[src/rtl/mac_acc_pipe.sv]
// Pipelined multiply-accumulate engine with valid/ready handshakes, frame accumulation and overflow flag.
// Build option: define MAC_ACC_SAT_EN to saturate the accumulator on carry-out instead of wrapping.
module mac_acc_pipe #(
  parameter int unsigned DATA_W     = 16,
  parameter int unsigned ACC_W      = 40,
  parameter int unsigned CNT_W      = 8,
  parameter int unsigned APPROX_LSB = 0
) (
  input  logic              clk,
  input  logic              rst,
  input  logic              in_valid,
  output logic              in_ready,
  input  logic [DATA_W-1:0] in_a,
  input  logic [DATA_W-1:0] in_b,
  input  logic [DATA_W-1:0] in_c,
  input  logic              in_first,
  input  logic              in_last,
  output logic              out_valid,
  input  logic              out_ready,
  output logic [ACC_W-1:0]  out_acc,
  output logic [CNT_W-1:0]  out_cnt,
  output logic              out_ovf
);

  localparam int unsigned    PW    = 2 * DATA_W;
  localparam logic [PW-1:0]  PMASK = {PW{1'b1}} << APPROX_LSB;

  logic              stall;

  // S1: registered operands
  logic              v1;
  logic [DATA_W-1:0] a1, b1, c1;
  logic              first1, last1;

  // S2: registered (possibly truncated) product
  logic              v2;
  logic [PW-1:0]     p2;
  logic [DATA_W-1:0] c2;
  logic              first2, last2;
  logic [PW-1:0]     prod1;

  // S3: running frame state
  logic [ACC_W-1:0]  acc;
  logic [CNT_W-1:0]  cnt;
  logic              ovf;
  logic              done3;

  logic [ACC_W-1:0]  base, p_ext, acc_nx;
  logic [ACC_W:0]    sum_w;
  logic              carry;
  logic [CNT_W-1:0]  cnt_nx;
  logic              ovf_nx;

  assign stall    = out_valid && !out_ready;
  assign in_ready = !out_valid || out_ready;

  always_ff @(posedge clk) begin
    if (rst) begin
      v1     <= 1'b0;
      a1     <= '0;
      b1     <= '0;
      c1     <= '0;
      first1 <= 1'b0;
      last1  <= 1'b0;
    end else if (!stall) begin
      v1     <= in_valid;
      a1     <= in_a;
      b1     <= in_b;
      c1     <= in_c;
      first1 <= in_first;
      last1  <= in_last;
    end
  end

  always_comb begin
    prod1 = {{DATA_W{1'b0}}, a1} * {{DATA_W{1'b0}}, b1};
  end

  always_ff @(posedge clk) begin
    if (rst) begin
      v2     <= 1'b0;
      p2     <= '0;
      c2     <= '0;
      first2 <= 1'b0;
      last2  <= 1'b0;
    end else if (!stall) begin
      v2     <= v1;
      p2     <= prod1 & PMASK;
      c2     <= c1;
      first2 <= first1;
      last2  <= last1;
    end
  end

  // A first beat restarts from the bias, dropping any partial frame in acc.
  always_comb begin
    p_ext  = ACC_W'(p2);
    base   = first2 ? ACC_W'(c2) : acc;
    sum_w  = {1'b0, base} + {1'b0, p_ext};
    carry  = sum_w[ACC_W];
`ifdef MAC_ACC_SAT_EN
    acc_nx = carry ? '1 : sum_w[ACC_W-1:0];
`else
    acc_nx = sum_w[ACC_W-1:0];
`endif
    cnt_nx = first2 ? CNT_W'(1) : cnt + CNT_W'(1);
    ovf_nx = first2 ? carry : (ovf | carry);
  end

  always_ff @(posedge clk) begin
    if (rst) begin
      acc   <= '0;
      cnt   <= '0;
      ovf   <= 1'b0;
      done3 <= 1'b0;
    end else if (!stall) begin
      done3 <= v2 && last2;
      if (v2) begin
        acc <= acc_nx;
        cnt <= cnt_nx;
        ovf <= ovf_nx;
      end
    end
  end

  // Output register loads the frame state one edge after the last beat updates it.
  always_ff @(posedge clk) begin
    if (rst) begin
      out_valid <= 1'b0;
      out_acc   <= '0;
      out_cnt   <= '0;
      out_ovf   <= 1'b0;
    end else if (!stall) begin
      out_valid <= done3;
      if (done3) begin
        out_acc <= acc;
        out_cnt <= cnt;
        out_ovf <= ovf;
      end
    end
  end

endmodule

[config.mk]
export PLATFORM = asap7
export DESIGN_NAME = mac_acc_pipe
export DESIGN_NICKNAME = d
export VERILOG_FILES = /design/src/rtl/mac_acc_pipe.sv
export SDC_FILE = /design/constraint.sdc
export NUM_CORES = 1
export LEC_CHECK = 0
export BUFFER_PORTS_ARGS = -buffer_cell BUFx2_ASAP7_75t_R
export CAP_MARGIN = 20
export CELL_PAD_IN_SITES_DETAIL_PLACEMENT = 0
export CELL_PAD_IN_SITES_GLOBAL_PLACEMENT = 2
export CORE_AREA = 1.2 1.2 28 28.2
export CORNER = BC
export DETAILED_ROUTE_END_ITERATION = 10
export DIE_AREA = 0 0 29.2 29.4
export PLACE_DENSITY = 0.79
export SYNTH_ARGS = -nofsm -noshare
export SYNTH_HDL_FRONTEND = slang
export SYNTH_SLANG_ARGS = --single-unit
[constraint.sdc]
# times in ps, capacitances in fF
create_clock -name clk -period 875 [get_ports clk]
set_clock_uncertainty 10 [all_clocks]
set_input_delay 43.75 -clock clk [delete_from_list [all_inputs] [get_ports clk]]
set_output_delay 43.75 -clock clk [all_outputs]
set_load 2 [all_outputs]
Yosys cells after proc, flatten, opt, wreduce, memory -nomap -nowiden
Cells that the tools add are included.
{ "word_totals": {"ff_bits": 202, "in_bits": 54, "output_inout_bits": 51, "elab_cells": 34} }
{ "classes": {"reduce_logical": 7, "multipliers": 1, "bitwise_logic": 2, "addsub": 2, "mux": 3} }
{ "op_table": {"columns": ["cell", "n"], "rows": [
  ["adder 40 x 32 -> 41 bit", 1],
  ["2-to-1 mux 40 bit", 1],
  ["multiplier 16 x 16 -> 32 bit", 1],
  ["adder 8 x 1 -> 8 bit, second input constant", 1],
  ["2-to-1 mux 8 bit", 1],
  ["AND reduction 2 bit", 2],
  ["logical AND 1 bit", 2],
  ["logical NOT 1 bit", 2],
  ["logical OR 1 bit", 1],
  ["2-to-1 mux 1 bit", 1],
  ["inverter 1 bit", 1],
  ["OR 1 bit", 1]
]} }

Depth between registers and ports, before layout
Gate-level depths: netlist of run 1.
{ "logic_depth": {"word_depth": 4, "depth_mapped": 26, "depth_no_buf": 23} }

Least setup slack after synthesis of run 1
No wires, ideal clock.
{ "synth_path": {"path_type": "register to register", "start": "reg first2", "end": "reg acc[37]", "path_slack_ps": 241.4, "n_path_buf": 7, "arrival_ps": 616.6, "setup_time_ps": 6.9, "stages_incl_launch_ff": 26, "t_required_ps": 858.1, "period_less_slack_ps": 633.6, "path_cell_list": "DFFHQNx1 BUFx6f BUFx6f BUFx2 BUFx2 BUFx2 BUFx2 NAND2x1 OA211x2 FAx1 FAx1 FAx1 MAJx2 MAJx2 FAx1 FAx1 AO221x1 AO22x1 AOI211x1 NAND3x1 AO211x2 OA211x2 BUFx6f OR5x1 OA211x2 OA21x2"} }
{ "synth_between": {"elab_chain_cells": 2} }
{ "synth_lines": {"columns": ["item", "line_no", "text"], "rows": [
  ["from (decl)", "39", "logic first2, last2;"],
  ["from (signal assigned)", "90", "first2 <= first1;"],
  ["2-to-1 mux 40 bit", "98", "base = first2 ? ACC_W'(c2) : acc;"],
  ["adder 40 x 32 -> 41 bit", "99", "sum_w = {1'b0, base} + {1'b0, p_ext};"],
  ["to (signal assigned)", "119", "acc <= acc_nx;"],
  ["to (decl)", "43", "logic [ACC_W-1:0] acc;"]
]} }
No other way between the ends.
A chain may end at the register's enable or synchronous reset.

Final worst setup path of run 1
{ "layout_path": {"start": "reg b1[4]", "end": "reg p2[28]"} }
{ "layout_between": {"elab_chain_cells": 1} }
{ "layout_lines": {"columns": ["item", "line_no", "text"], "rows": [
  ["from (decl)", "32", "logic [DATA_W-1:0] a1, b1, c1;"],
  ["from (signal assigned)", "68", "b1 <= in_b;"],
  ["multiplier 16 x 16 -> 32 bit", "76", "prod1 = {{DATA_W{1'b0}}, a1} * {{DATA_W{1'b0}}, b1};"],
  ["to (signal assigned)", "88", "p2 <= prod1 & PMASK;"],
  ["to (decl)", "37", "logic [PW-1:0] p2;"]
]} }
No other way between the ends.

==> results, run 1 <==
- The unique cell type count in the Yosys netlist is 48.
- In this run, placement finished with an instance count of 2630.
- The share of the Yosys chip area taken by registers is 20.8%.
- The via count of the first global-routing pass was 18.1k.
- The count of boundary I/O pins is 105.
- The data arrival time at the worst-slack endpoint is 731 ps.
- The first global-routing pass estimated 9310 µm of wire.
- The clock net in this run drives a total of 202 sinks.
- Registers take 58.9 µm².
- Setup violations remaining at the end of the flow were counted as 0.
- The number of antenna repair diodes is 0.
- The critical path's most frequent cell is FAx1_ASAP7_75t_R.
- Among all flip-flop cells after synthesis, the most frequent one is DFFHQNx1_ASAP7_75t_R.
- Setup repair after global routing left no endpoint under its margin.
- The power density over the cells is 4570 nW/µm².
- Walking the worst path, the cells encountered are OR2x2 > FAx1 > FAx1 > INVx1 > FAx1 > INVx1 > FAx1 > INVx1 > FAx1 > INVx1 > FAx1 > OR2x2 > MAJx2 > MAJx2 > MAJx2 > OAI21x1 > AO211x2 > AO221x1 > AO32x1 > XNOR2x2 > AOI21x1.
- The number of standard cells in the layout, taps in and fillers out is 2730.
- After synthesis the netlist holds a flip-flop and latch count of 202.
- At the pin with the least slew margin, the transition time is 246 ps.
- TritonCTS built the clock tree.
- The root buffer cell is BUFx8_ASAP7_75t_R.
- Counting flops with an async set or reset pin after synthesis yields a share of 0%.
- The depth of the CTS H-tree is 1.
- After clock tree synthesis, the setup repair step added 0 buffers.
- The setup slack of the critical path after layout is 182 ps.
- The worst slack on hold paths is 5.65 ps.
- After synthesis, the largest area contributor takes up 20.8% of total cell area.
- The clock tree buffer depth is 3.
- Max-cap violations in this run came to 0.
- In this run the remaining antenna-violating nets after routing total 0.
- The layout has 3823 filler cells.
- The number of endpoints with negative hold slack in the final report is 0.
- The clock latency on the worst-skew pair is 66 ps.
- The number of violations reported at the end of detailed-routing iteration 0 is 489.
- After global routing the overflow that remains totals 0.
- Dividing the detail-routed via count by the number of cells gives 6.97.
- Entering global routing, the biggest net connects 128 pins.
- Of all cell types, the one taking the most synthesized area is DFFHQNx1_ASAP7_75t_R.
- The floorplan has 99 rows.
- Ranked by total cell area, the synthesized netlist is headed by DFFHQNx1_ASAP7_75t_R, FAx1_ASAP7_75t_R, NOR2x1_ASAP7_75t_R.
- The class of the tightest hold or removal check is in -> reg.
- STA classifies the critical path startpoint as a flop.
- IR analysis of the VDD net gives a maximum drop of 2.85 mV.
- Static timing analysis puts the maximum clock frequency at 1440 MHz.
- Buffers inserted during clock tree synthesis total 14.
- The max-slew violation total from the final report is 0.
- Global routing used 8.06% of the available tracks.
- The run finished with clean final reports.
- The post-route DRC violation count is 0.
- The post-cts resize count is 0.
- The initial standard-cell utilization of the core is 39.7%.
- Summing over every cut layer, the via total after detailed routing is 19.0k.
- The normalized max-slew margin is 23.3%.
- The synthesized net count is 2679.
- The largest fanout of any net on the critical path is 18.
- The post-synthesis to final-layout area growth is 5.35%.
- For this run, the detailed router's first-pass iteration total came to 4.
- During placement, the flow inserted port buffers numbering 104.
- Buffers inserted to repair hold after CTS numbered 76.
- The synthesized instance count is 2432.
- The die span in y is 29.4 µm.
- The worst setup timing slack at the placement stage is 178 ps.
- The static leakage power is 211 nW.
- Routability-driven placement finished with a final weighted congestion of 0.572.
- The setup TNS is 0 ps.
- Each instance of the synthesized netlist takes up on average 0.117 µm².
- The floorplan step set the die width to 29.2 µm.
- The total number of yosys warnings is 1.
- The worst setup path is of the reg -> reg kind.
- The data required time of the worst path is 914 ps.
- Of the available clock period, the critical path in the final layout requires 79.2%.
- The routed wire length is 5740 µm.
- The area taken by multi-input logic gates is 193 µm².
- The critical path endpoint category is a flop.
- Among all stages on the critical path, the largest delay is contributed by DFFHQNx1_ASAP7_75t_R.
- The clock transition at the register clock pins on the worst setup and hold paths after CTS is 14 ps.
- The placed wire-length estimate is 4330 µm.
- The area of the core is 714 µm².
- The cell area after technology mapping is 284 µm².
- Of the cells placed in the final design, the portion with a size suffix greater than 1 is 35.3%.
- The largest stage delay on the critical path is 96 ps.
- The full die area is 858 µm².
- The average wire per standard cell is 2.10 µm.
- The shortest period the worst path allows is 693 ps.
- The net count of the finished layout is 2723.
-- cell families (layout without fill, tap and decap cells) --
group	Yosys count	after routing	share of synthesized area [%]
AO/OA/AOI/OAI	399	399	16.4
XOR/XNOR	183	183	10.4
adder cells (fa/ha/maj)	243	243	16.2
buffers and inverters	611	661	11.3
flip-flops	202	202	20.8
AND/OR/NAND/NOR	794	794	24.9
-- power breakdown --
group | leakage, nW | internal (mW) | switching [mW]
Combinational | 173 | 0.316 | 0.289
Clock | 5.39 | 0.166 | 0.140
Sequential | 32.9 | 0.388 | 0.0658
-- cells in the final DEF (no fill, tap or decap), drive strengths merged, types with 14 or more instances in the layout --
cell and count:
FA 193, OR2 85, AOI21 20, AND2 80, NOR2 294, AND3 28
OR4 24, OR3 80, XNOR2 119, BUF 216, XOR2 64, AO21 66
DFFHQN 202, MAJ 50, OA21 54, NAND2 174, INV 444, AND4 14
OAI21 19, OA211 177
-- cell type report --
type,count,area share [%]
sequential,202,19.7
inverter,442,6.49
tap,248,2.42
clock buffer,19,1.71
timing repair buffer,197,5.00
clock inverter,3,0.190
multi-input combinational,1619,64.5
-- final timing paths --
check,slack (ps),cells past startpoint,end,start
hold / removal,6,3,c1[4]$_SDFFE_PP0N_,in_c[4]
setup / recovery,182,21,p2[28]$_SDFFE_PP0N_,b1[4]$_SDFFE_PP0N_
hold reg to reg,28,1,ovf$_SDFFE_PP0P_,ovf$_SDFFE_PP0P_
setup reg to reg,182,21,p2[28]$_SDFFE_PP0N_,b1[4]$_SDFFE_PP0N_
-- routing by layer --
layer / routed length (µm) / GRT usage [%] / share of wire, % / up-vias
M2: 2560 / 20.9 / 45 / 10900
M7: 0 / 0 / 0 / -
M4: 335 / 1.26 / 5.8 / 89
M5: 104 / 1.00 / 1.8 / 0
M6: 0 / 0 / 0 / 0
M1: - / - / - / 7335
M3: 2740 / 16.0 / 48 / 704
-- Yosys cell counts, drive strengths merged, types with 54 or more instances --
cell,n
AND2,80
AO21,66
BUF,169
DFFHQN,202
FA,193
INV,442
NAND2,174
NOR2,294
OA21,54
OA211,177
OR2,85
OR3,80
XNOR2,119
XOR2,64
-- flip-flops by register name, summed over array words and instances, names as in the netlist --
register,count
out_cnt,8
a1,16
cnt,8
acc,40
c1,16
b1,16
ovf,1
v1,1
first2,1
p2,32
out_valid,1
v2,1
last1,1
c2,16
last2,1
done3,1
out_acc,40
first1,1
out_ovf,1
-- stage by stage --
| step | utilization, % | power (mW) | cell area, µm² |
|---|---|---|---|
| 5_1_grt | 41.8 | 1.41 | 299 |
| 2_1_floorplan | - | 1.02 | 284 |
| 6_report | 41.8 | 1.36 | 299 |
| 4_1_cts | 41.8 | 1.37 | 299 |
| 3_3_place_gp | 40.2 | 1.06 | 287 |
| 3_5_place_dp | 40.2 | 1.06 | 287 |
-- critical path, delay by kind of cell (launching register included) --
family | cells | cell delay [ps]
compound gates | 5 | 94
xor+xnor | 1 | 26
fa+ha+maj | 9 | 319
buf+inv | 4 | 61
flops | 1 | 96
simple gates | 2 | 65
(Power assumes the default switching activity.)
==> run 2: changes to the inputs <==
==> config.mk (replaced) <==
export PLATFORM = asap7
export DESIGN_NAME = mac_acc_pipe
export DESIGN_NICKNAME = d
export VERILOG_FILES = /design/src/rtl/mac_acc_pipe.sv
export SDC_FILE = /design/constraint.sdc
export NUM_CORES = 1
export LEC_CHECK = 0
export ABC_AREA = 1
export BUFFER_PORTS_ARGS = -buffer_cell BUFx2_ASAP7_75t_R
export CAP_MARGIN = 20
export CELL_PAD_IN_SITES_DETAIL_PLACEMENT = 0
export CELL_PAD_IN_SITES_GLOBAL_PLACEMENT = 2
export CORE_AREA = 1.2 1.2 27.5 27.7
export CORNER = BC
export DETAILED_ROUTE_END_ITERATION = 10
export DIE_AREA = 0 0 28.7 28.9
export PLACE_DENSITY = 0.8
export SYNTH_ARGS = -nofsm -noshare
export SYNTH_HDL_FRONTEND = slang
export SYNTH_SLANG_ARGS = --single-unit
==> constraint.sdc (replaced) <==
# times in ps, capacitances in fF
create_clock -name clk -period 700 [get_ports clk]
set_clock_uncertainty 10 [all_clocks]
set_input_delay 35 -clock clk [delete_from_list [all_inputs] [get_ports clk]]
set_output_delay 35 -clock clk [all_outputs]
set_load 2 [all_outputs]
==> results, run 2 <==
- The net switching share of the total power is 37.7%.
- The internal portion of the total power is 1.01 mW.
- The critical path's most frequent cell is FAx1_ASAP7_75t_R.
- The initial standard-cell utilization of the core is 39.8%.
- Global routing used 8.53% of the available tracks across all layers.
- Leaving out fill and tap cells, the most frequent cells in the layout are INVx1_ASAP7_75t_R, NOR2x1_ASAP7_75t_R, BUFx2_ASAP7_75t_R, DFFHQNx1_ASAP7_75t_R, FAx1_ASAP7_75t_R.
- After the first detailed-routing iteration, the DRC count stood at 424.
- The area of the core is 687 µm².
- Entering global routing, the biggest net connects 100 pins.
- The measured slew at the worst slew-check pin is 198 ps.
- The placed wire-length estimate is 4630 µm.
- The floorplan step defined a die boundary enclosing 829 µm².
- The clock passes through at most 3 buffers.
- The routed design has 5800 µm of wire.
- The routability congestion estimate from global placement is 0.559.
- STA classifies the critical path endpoint as a flop.
- Traced cell by cell, the critical path runs through OR2x2 > FAx1 > FAx1 > INVx1 > XOR2x2 > FAx1 > INVx1 > FAx1 > INVx1 > FAx1 > XOR2x2 > NAND2x1 > OA21x2 > OAI21x1 > AOI21x1 > OAI21x1 > AND2x2 > NOR2x1 > AOI21x1 > AOI21x1.
- Combinational logic is responsible for 45.6% of the overall power.
- The number of endpoints with negative hold slack in the final report was 0.
- The cell area after placement is 282 µm².
- The cell area after technology mapping is 273 µm².
- After synthesis, the mean cell area works out to 0.113 µm².
- Of all nets on the critical path, the largest fanout is 17.
- The final critical path takes up 87.8% of the cycle.
- The clock network is responsible for 22.5% of the overall power.
- TritonCTS created 14 clock buffers.
- By count the netlist is led by INVx1_ASAP7_75t_R, NOR2x1_ASAP7_75t_R, DFFHQNx1_ASAP7_75t_R.
- By area the synthesized netlist is led by DFFHQNx1_ASAP7_75t_R, FAx1_ASAP7_75t_R, NOR2x1_ASAP7_75t_R.
- The root buffer cell is BUFx8_ASAP7_75t_R.
- The most common library cell in the layout ignoring fill and taps is INVx1_ASAP7_75t_R.
- The worst slack on hold paths is 3.09 ps.
- Counting distinct cell types in the post-synthesis netlist gives 33.
- The depth of the worst register-to-register path is 20.
- Setup repair after global routing left no endpoint under its margin.
- In this run the number of H-tree levels came out at 1.
- After clock tree synthesis, the repair step resized 0 gates.
- The most used flip-flop cell after synthesis is DFFHQNx1_ASAP7_75t_R.
- The number of antenna diodes in the final layout is 0.
- The max-slew violation total from the final report was 0.
- The clock latency on the worst-skew pair is 67 ps.
- The routed design could run at a clock period as short as 615 ps.
- The final-stage net count is 2810.
- Setup violations remaining at the end of the flow were counted as 0.
- The startpoint of the lowest-slack register-to-register path is a1[4]$_SDFFE_PP0N_.
- The post-route DRC violation count is 0.
- The register area share after synthesis is 21.5%.
- Across all register-to-register paths, the minimum setup slack is 85 ps.
- The data arrival time at the worst-slack endpoint is 660 ps.
- The timing-limited maximum frequency is 1630 MHz.
- The data required time of the worst path is 745 ps.
- The count of vias placed by the detailed router is 18.4k.
- The average vias per placed instance is 6.54.
- The worst hold path belongs to the class in -> reg.
- The run finished with clean final reports.
- The total number of yosys warnings is 1.
- The number of search-and-repair iterations in the first detailed-routing pass is 4.
- The via count of the first global-routing pass is 17.9k.
- The register bit total from synthesis is 202.
- Clock-pin slew was measured on the worst setup and hold paths at 16 ps.
- The part of the power in registers is 31.9%.
- The hold path endpoint is v1$_SDFFE_PP0N_.
- The post-CTS setup-driven buffer insertion count is 0.
- The worst IR drop on VDD is 2.80 mV.
- The setup TNS is 0 ps.
- CTS saw 202 sinks.
- Once layout is complete, the utilization of the core stands at 43.1%.
- The average wire per standard cell is 2.06 µm.
- The hold path startpoint is in_valid.
- The power density over the cells is 5480 nW/µm².
- In this run the static leakage power is 204 nW.
- Once layout is done, the placed cells without fillers occupy 296 µm².
- The synthesized net count is 2668.
- The detail route stage leaves a number of antenna-violating nets equal to 0.
- The post-route netlist has 31.2% of its cells at a drive strength greater than 1.
- Measured against its own limit, the worst slew margin works out to 38.2%.
- The wire length of the first global-routing pass is 9320 µm.
- In the synthesized netlist the async set-or-reset flop fraction comes to 0%.
- Counting instances, the worst hold path has a depth of 4.
- The capturing point of the worst reg2reg path is p2[26]$_SDFFE_PP0N_.
- The synthesized design devotes to its leading area cell type 21.5% of total area.
- The cell type of the slowest stage on the worst timing path is DFFHQNx1_ASAP7_75t_R.
- The worst setup path is launched from a flop.
- The total net switching power is 611 µW.
- The die span in x is 28.7 µm.
- The synthesized instance count is 2421.
- Buffers placed on the I/O ports in this run total 104.
- In this run the vertical extent of the chip is 28.9 µm.
- The most instantiated library cell after synthesis is INVx1_ASAP7_75t_R.
- The class of the most critical setup path is reg -> reg.
- TritonCTS built the clock tree.
- Across the run, the number of max-cap violations was 0.
- The count of standard-cell rows is 97.
- The biggest area consumer among synthesized cells is DFFHQNx1_ASAP7_75t_R.
- The post-synthesis to final-layout area growth is 8.31%.
- The global-route congestion overflow total is 0.
- During I/O placement, the number of pins put on the boundary was 105.
- The largest stage delay on the critical path is 95 ps.
- In the final layout, the registers with the most flip-flops are acc: 40 flops, out_acc: 40 flops, p2: 32 flops.
[run 2: cell families after synthesis]
group | after synthesis | synth area share [%]
XOR/XNOR | 144 | 8.45
adder cells (fa/ha/maj) | 197 | 14.6
flip-flops | 202 | 21.5
AND/OR/NAND/NOR | 708 | 23.2
AO/OA/AOI/OAI | 510 | 19.9
buffers and inverters | 660 | 12.3
[run 2: layer usage]
layer | routed length, µm | track usage [%] | up-vias
M7 | 0 | 0 | -
M6 | 0 | 0 | 0
M5 | 132 | 1.38 | 0
M4 | 300 | 0.942 | 104
M3 | 2900 | 18.1 | 641
M2 | 2470 | 20.9 | 10500
M1 | - | - | 7206
[run 2: what timing repair did]
item | CTS | global route
setup endpoints to repair | 0 | 0
hold buffers | 114 | 0
endpoints found under the hold margin | 51 | 0
[run 2: through the flow]
stage / power [mW] / instances / worst slack (ps)
2_1_floorplan: 1.19 / 2421 / 140
3_3_place_gp: 1.26 / 2676 / 91.7
3_5_place_dp: 1.26 / 2676 / 83.8
4_1_cts: 1.63 / 2814 / 81.8
5_1_grt: 1.68 / 2814 / 53.9
6_report: 1.62 / 2814 / 85.1
[run 2: worst max-delay path by stage]
stage / startpoint / to / slack [ps] / cells past startpoint
2_1_floorplan: a1[14]$_SDFFE_PP0N_ / p2[24]$_SDFFE_PP0N_ / 140 / 24
3_3_place_gp: a1[4]$_SDFFE_PP0N_ / p2[26]$_SDFFE_PP0N_ / 92 / 20
3_5_place_dp: a1[4]$_SDFFE_PP0N_ / p2[26]$_SDFFE_PP0N_ / 84 / 20
4_1_cts: a1[4]$_SDFFE_PP0N_ / p2[26]$_SDFFE_PP0N_ / 82 / 20
5_1_grt: a1[4]$_SDFFE_PP0N_ / p2[26]$_SDFFE_PP0N_ / 54 / 20
6_report: a1[4]$_SDFFE_PP0N_ / p2[26]$_SDFFE_PP0N_ / 85 / 20
[run 2: power groups by stage]
| stage | Clock (mW) | Combinational [mW] | Sequential, mW |
|---|---|---|---|
| 2_1_floorplan | 0 | 0.678 | 0.512 |
| 3_3_place_gp | 0 | 0.727 | 0.530 |
| 3_5_place_dp | 0 | 0.731 | 0.531 |
| 4_1_cts | 0.371 | 0.745 | 0.517 |
| 5_1_grt | 0.384 | 0.778 | 0.519 |
| 6_report | 0.365 | 0.740 | 0.517 |
[run 2: cell type report]
class	instances	area, µm²
fill	3622	391
multi-input combinational	1559	181
sequential	202	58.9
inverter	526	23.2
timing repair buffer	260	19.9
tap	243	7.09
clock buffer	18	4.43
clock inverter	6	1.52
[run 2: worst max-delay path, delay by kind of cell (launching register included)]
kind                       cells  cell delay [ps]
adders and majority gates      5              219
DFF                            1               95
AOI/OAI and AO/OA              6               79
and+or+nand+nor                4               78
xor gates and xnor gates       2               68
buffers and inverters          3               43
==> run 3: changes to the inputs <==
==> constraint.sdc (replaced) <==
# times in ps, capacitances in fF
create_clock -name clk -period 645 [get_ports clk]
set_clock_uncertainty 10 [all_clocks]
set_input_delay 32.25 -clock clk [delete_from_list [all_inputs] [get_ports clk]]
set_output_delay 32.25 -clock clk [all_outputs]
set_load 2 [all_outputs]
==> results, run 3 (synthesized netlist as in run 2, its figures left out) <==
- In this run the remaining antenna-violating nets after routing total 0.
- The worst hold path was traced through 3 stages.
- The share of layout cells above drive strength 1 is 31.6%.
- The core utilization of the finished layout is 43.2%.
- The cell type group with the largest total delay on the critical path is adder cells.
- The average vias per placed instance is 6.54.
- The final-stage net count is 2825.
- The root buffer cell is BUFx8_ASAP7_75t_R.
- At the worst endpoint, the arrival time is 641 ps.
- The worst IR drop on VDD is 3.27 mV.
- In this run, the combinational gates consume 45.9% of the power.
- In this run switching power makes up 37.1% of total power.
- The number of search-and-repair iterations in the first detailed-routing pass is 4.
- The max-slew violation total from the final report came to 0.
- Leaving out fill and tap cells, the most frequent cell in the layout is INVx1_ASAP7_75t_R.
- Clock tree synthesis inserted a total of 14 buffers.
- The number of endpoints with negative hold slack in the final report is 0.
- Routability-driven placement finished with a final weighted congestion of 0.563.
- The post-route DRC violation count is 0.
- The largest registers in the layout are acc: 40 flops, out_acc: 40 flops, p2: 32 flops.
- The depth of the CTS H-tree is 1.
- The worst setup path is of the reg -> reg kind.
- After clock tree synthesis, the clock-pin slew on the worst setup and hold paths is 13 ps.
- The setup TNS is 0 ps.
- The clock latency on the worst-skew pair is 65 ps.
- The data required time of the worst path is 686 ps.
- The TritonCTS clock tree is built.
- The critical path goes through BUFx6f > NOR2x1 > FAx1 > INVx1 > FAx1 > INVx1 > FAx1 > INVx1 > FAx1 > INVx1 > FAx1 > INVx1 > FAx1 > XOR2x2 > AND2x2 > INVx1 > OR2x2 > AO21x1 > AOI21x1 > OAI21x1 > NAND2x1 > XOR2x2 > AOI21x1.
- Measured in cells, the most critical reg-to-reg path has a length of 23.
- The number of antenna diodes in the final layout is 0.
- The post-CTS setup-driven buffer insertion count is 0.
- In this run the vertical extent of the chip is 28.9 µm.
- The share of total power dissipated in sequential elements is 31.5%.
- The total number of cells along the worst setup path is 23.
- The final worst-path cycle share is 92.9%.
- The summed area of non-filler cells in the final layout is 297 µm².
- The count of boundary I/O pins is 105.
- The count of vias placed by the detailed router is 18.5k.
- Entering global routing, the biggest net connects 87 pins.
- The first global-routing pass estimated 9320 µm of wire.
- In this run the tool buffered the top-level ports with 104 buffer cells.
- The initial standard-cell utilization of the core is 39.8%.
- The static leakage power is 205 nW.
- The number of clock sinks is 202.
- The timing-limited maximum frequency is 1670 MHz.
- STA classifies the critical path endpoint as a flop.
- The design internal power is 1.11 mW.
- The die covers 829 µm².
- The number of maximum-capacitance violations is 0.
- The post-synthesis to final-layout area growth is 8.53%.
- Summed over all nets, the switching power comes to 657 µW.
- The number of buffers and inverters on the critical path is 7.
- Along the worst path, the maximum fanout reaches 9.
- The tightest min-delay check is of the in -> reg type.
- The number of violations reported at the end of detailed-routing iteration 0 is 336.
- The category of the worst setup path launch point is a flop.
- The setup slack of the critical path after layout is 45.5 ps.
- Setup repair after global routing left no endpoint under its margin.
- Dividing the detail-routed wire length by the instance count gives 2.05 µm.
- The completed layout was analyzed and its total power is 1.77 mW.
- OpenSTA, run right after detailed placement, puts the worst setup slack at 47.2 ps.
- In the layout the commonest cells are INVx1_ASAP7_75t_R, NOR2x1_ASAP7_75t_R, BUFx2_ASAP7_75t_R, DFFHQNx1_ASAP7_75t_R, FAx1_ASAP7_75t_R.
- Summed over all layers, the routed wires come to 5810 µm.
- For this design the ratio of total power to cell area is 5960 nW/µm².
- The run finished with clean final reports.
- The shortest period the worst path allows is 599 ps.
- The clock tree buffer depth is 3.
- Global routing finished with a remaining overflow of 0.
- Setup violations remaining at the end of the flow were counted as 0.
- The normalized max-slew margin is 35.6%.
- Across every metal layer, demand over resource in global routing totals 8.54%.
- The count of standard-cell rows is 97.
- The largest stage delay on the critical path is 70 ps.
- For this design, the slowest cell found on the critical path is DFFHQNx1_ASAP7_75t_R.
- After legalization and detailed placement, the total HPWL measured 4630 µm.
- For the pin with the worst max-slew slack, the measured transition is 206 ps.
- The die span in x is 28.7 µm.
- The via count of the first global-routing pass is 18.0k.
- The cell area after placement is 282 µm².
- The fraction of power consumed by the clock network is 22.7%.
- The area of the core is 687 µm².
[run 3: through the flow]
stage | hold slack [ps] | cells
finish | 3.48 | 2829
global route | 0.247 | 2829
CTS | 0.571 | 2825
detailed placement | 27.1 | 2680
global placement | 27.3 | 2680
floorplan | 26.5 | 2421
[run 3: repair_timing]
item | in CTS | in global routing
hold endpoints to repair | 51 | 4
resized for setup | 0 | 0
hold buffers | 121 | 4
[run 3: power by group through the flow]
| stage | logic (mW) | clock network [mW] | registers, mW |
|---|---|---|---|
| after floorplan | 0.736 | 0 | 0.556 |
| after global placement | 0.794 | 0 | 0.571 |
| after detailed placement | 0.798 | 0 | 0.572 |
| after CTS | 0.815 | 0.407 | 0.557 |
| after global routing | 0.853 | 0.420 | 0.558 |
| final | 0.811 | 0.400 | 0.556 |
[run 3: final timing paths]
| kind | start | endpoint | slack, ps |
|---|---|---|---|
| worst max-delay path | a1[9]$_SDFFE_PP0N_ | p2[24]$_SDFFE_PP0N_ | 46 |
| worst min-delay path | out_ready | p2[13]$_SDFFE_PP0N_ | 3 |
| worst max register to register | a1[9]$_SDFFE_PP0N_ | p2[24]$_SDFFE_PP0N_ | 46 |
| worst min register to register | c1[8]$_SDFFE_PP0N_ | c2[8]$_SDFFE_PP0N_ | 21 |
[run 3: metal layers]
| layer | vias to the layer above | global-route usage [%] | wire length, µm |
|---|---|---|---|
| M7 | - | 0 | 0 |
| M1 | 7238 | - | - |
| M6 | 0 | 0 | 0 |
| M5 | 0 | 1.12 | 93 |
| M2 | 10500 | 20.6 | 2420 |
| M4 | 88 | 1.11 | 321 |
| M3 | 685 | 18.4 | 2970 |
[run 3: worst min-delay path, stage by stage]
cell                delay (ps)
BUFx2_ASAP7_75t_R           11
NOR2x2_ASAP7_75t_R          16
OA21x2_ASAP7_75t_R          24
[run 3: final cells by class]
class	instances	area, µm²
clock inverter	6	0.525
clock buffer	18	4.75
timing repair buffer	275	21.2
sequential	202	58.9
multi-input combinational	1559	181
fill	3693	391
inverter	526	23.2
tap	243	7.09
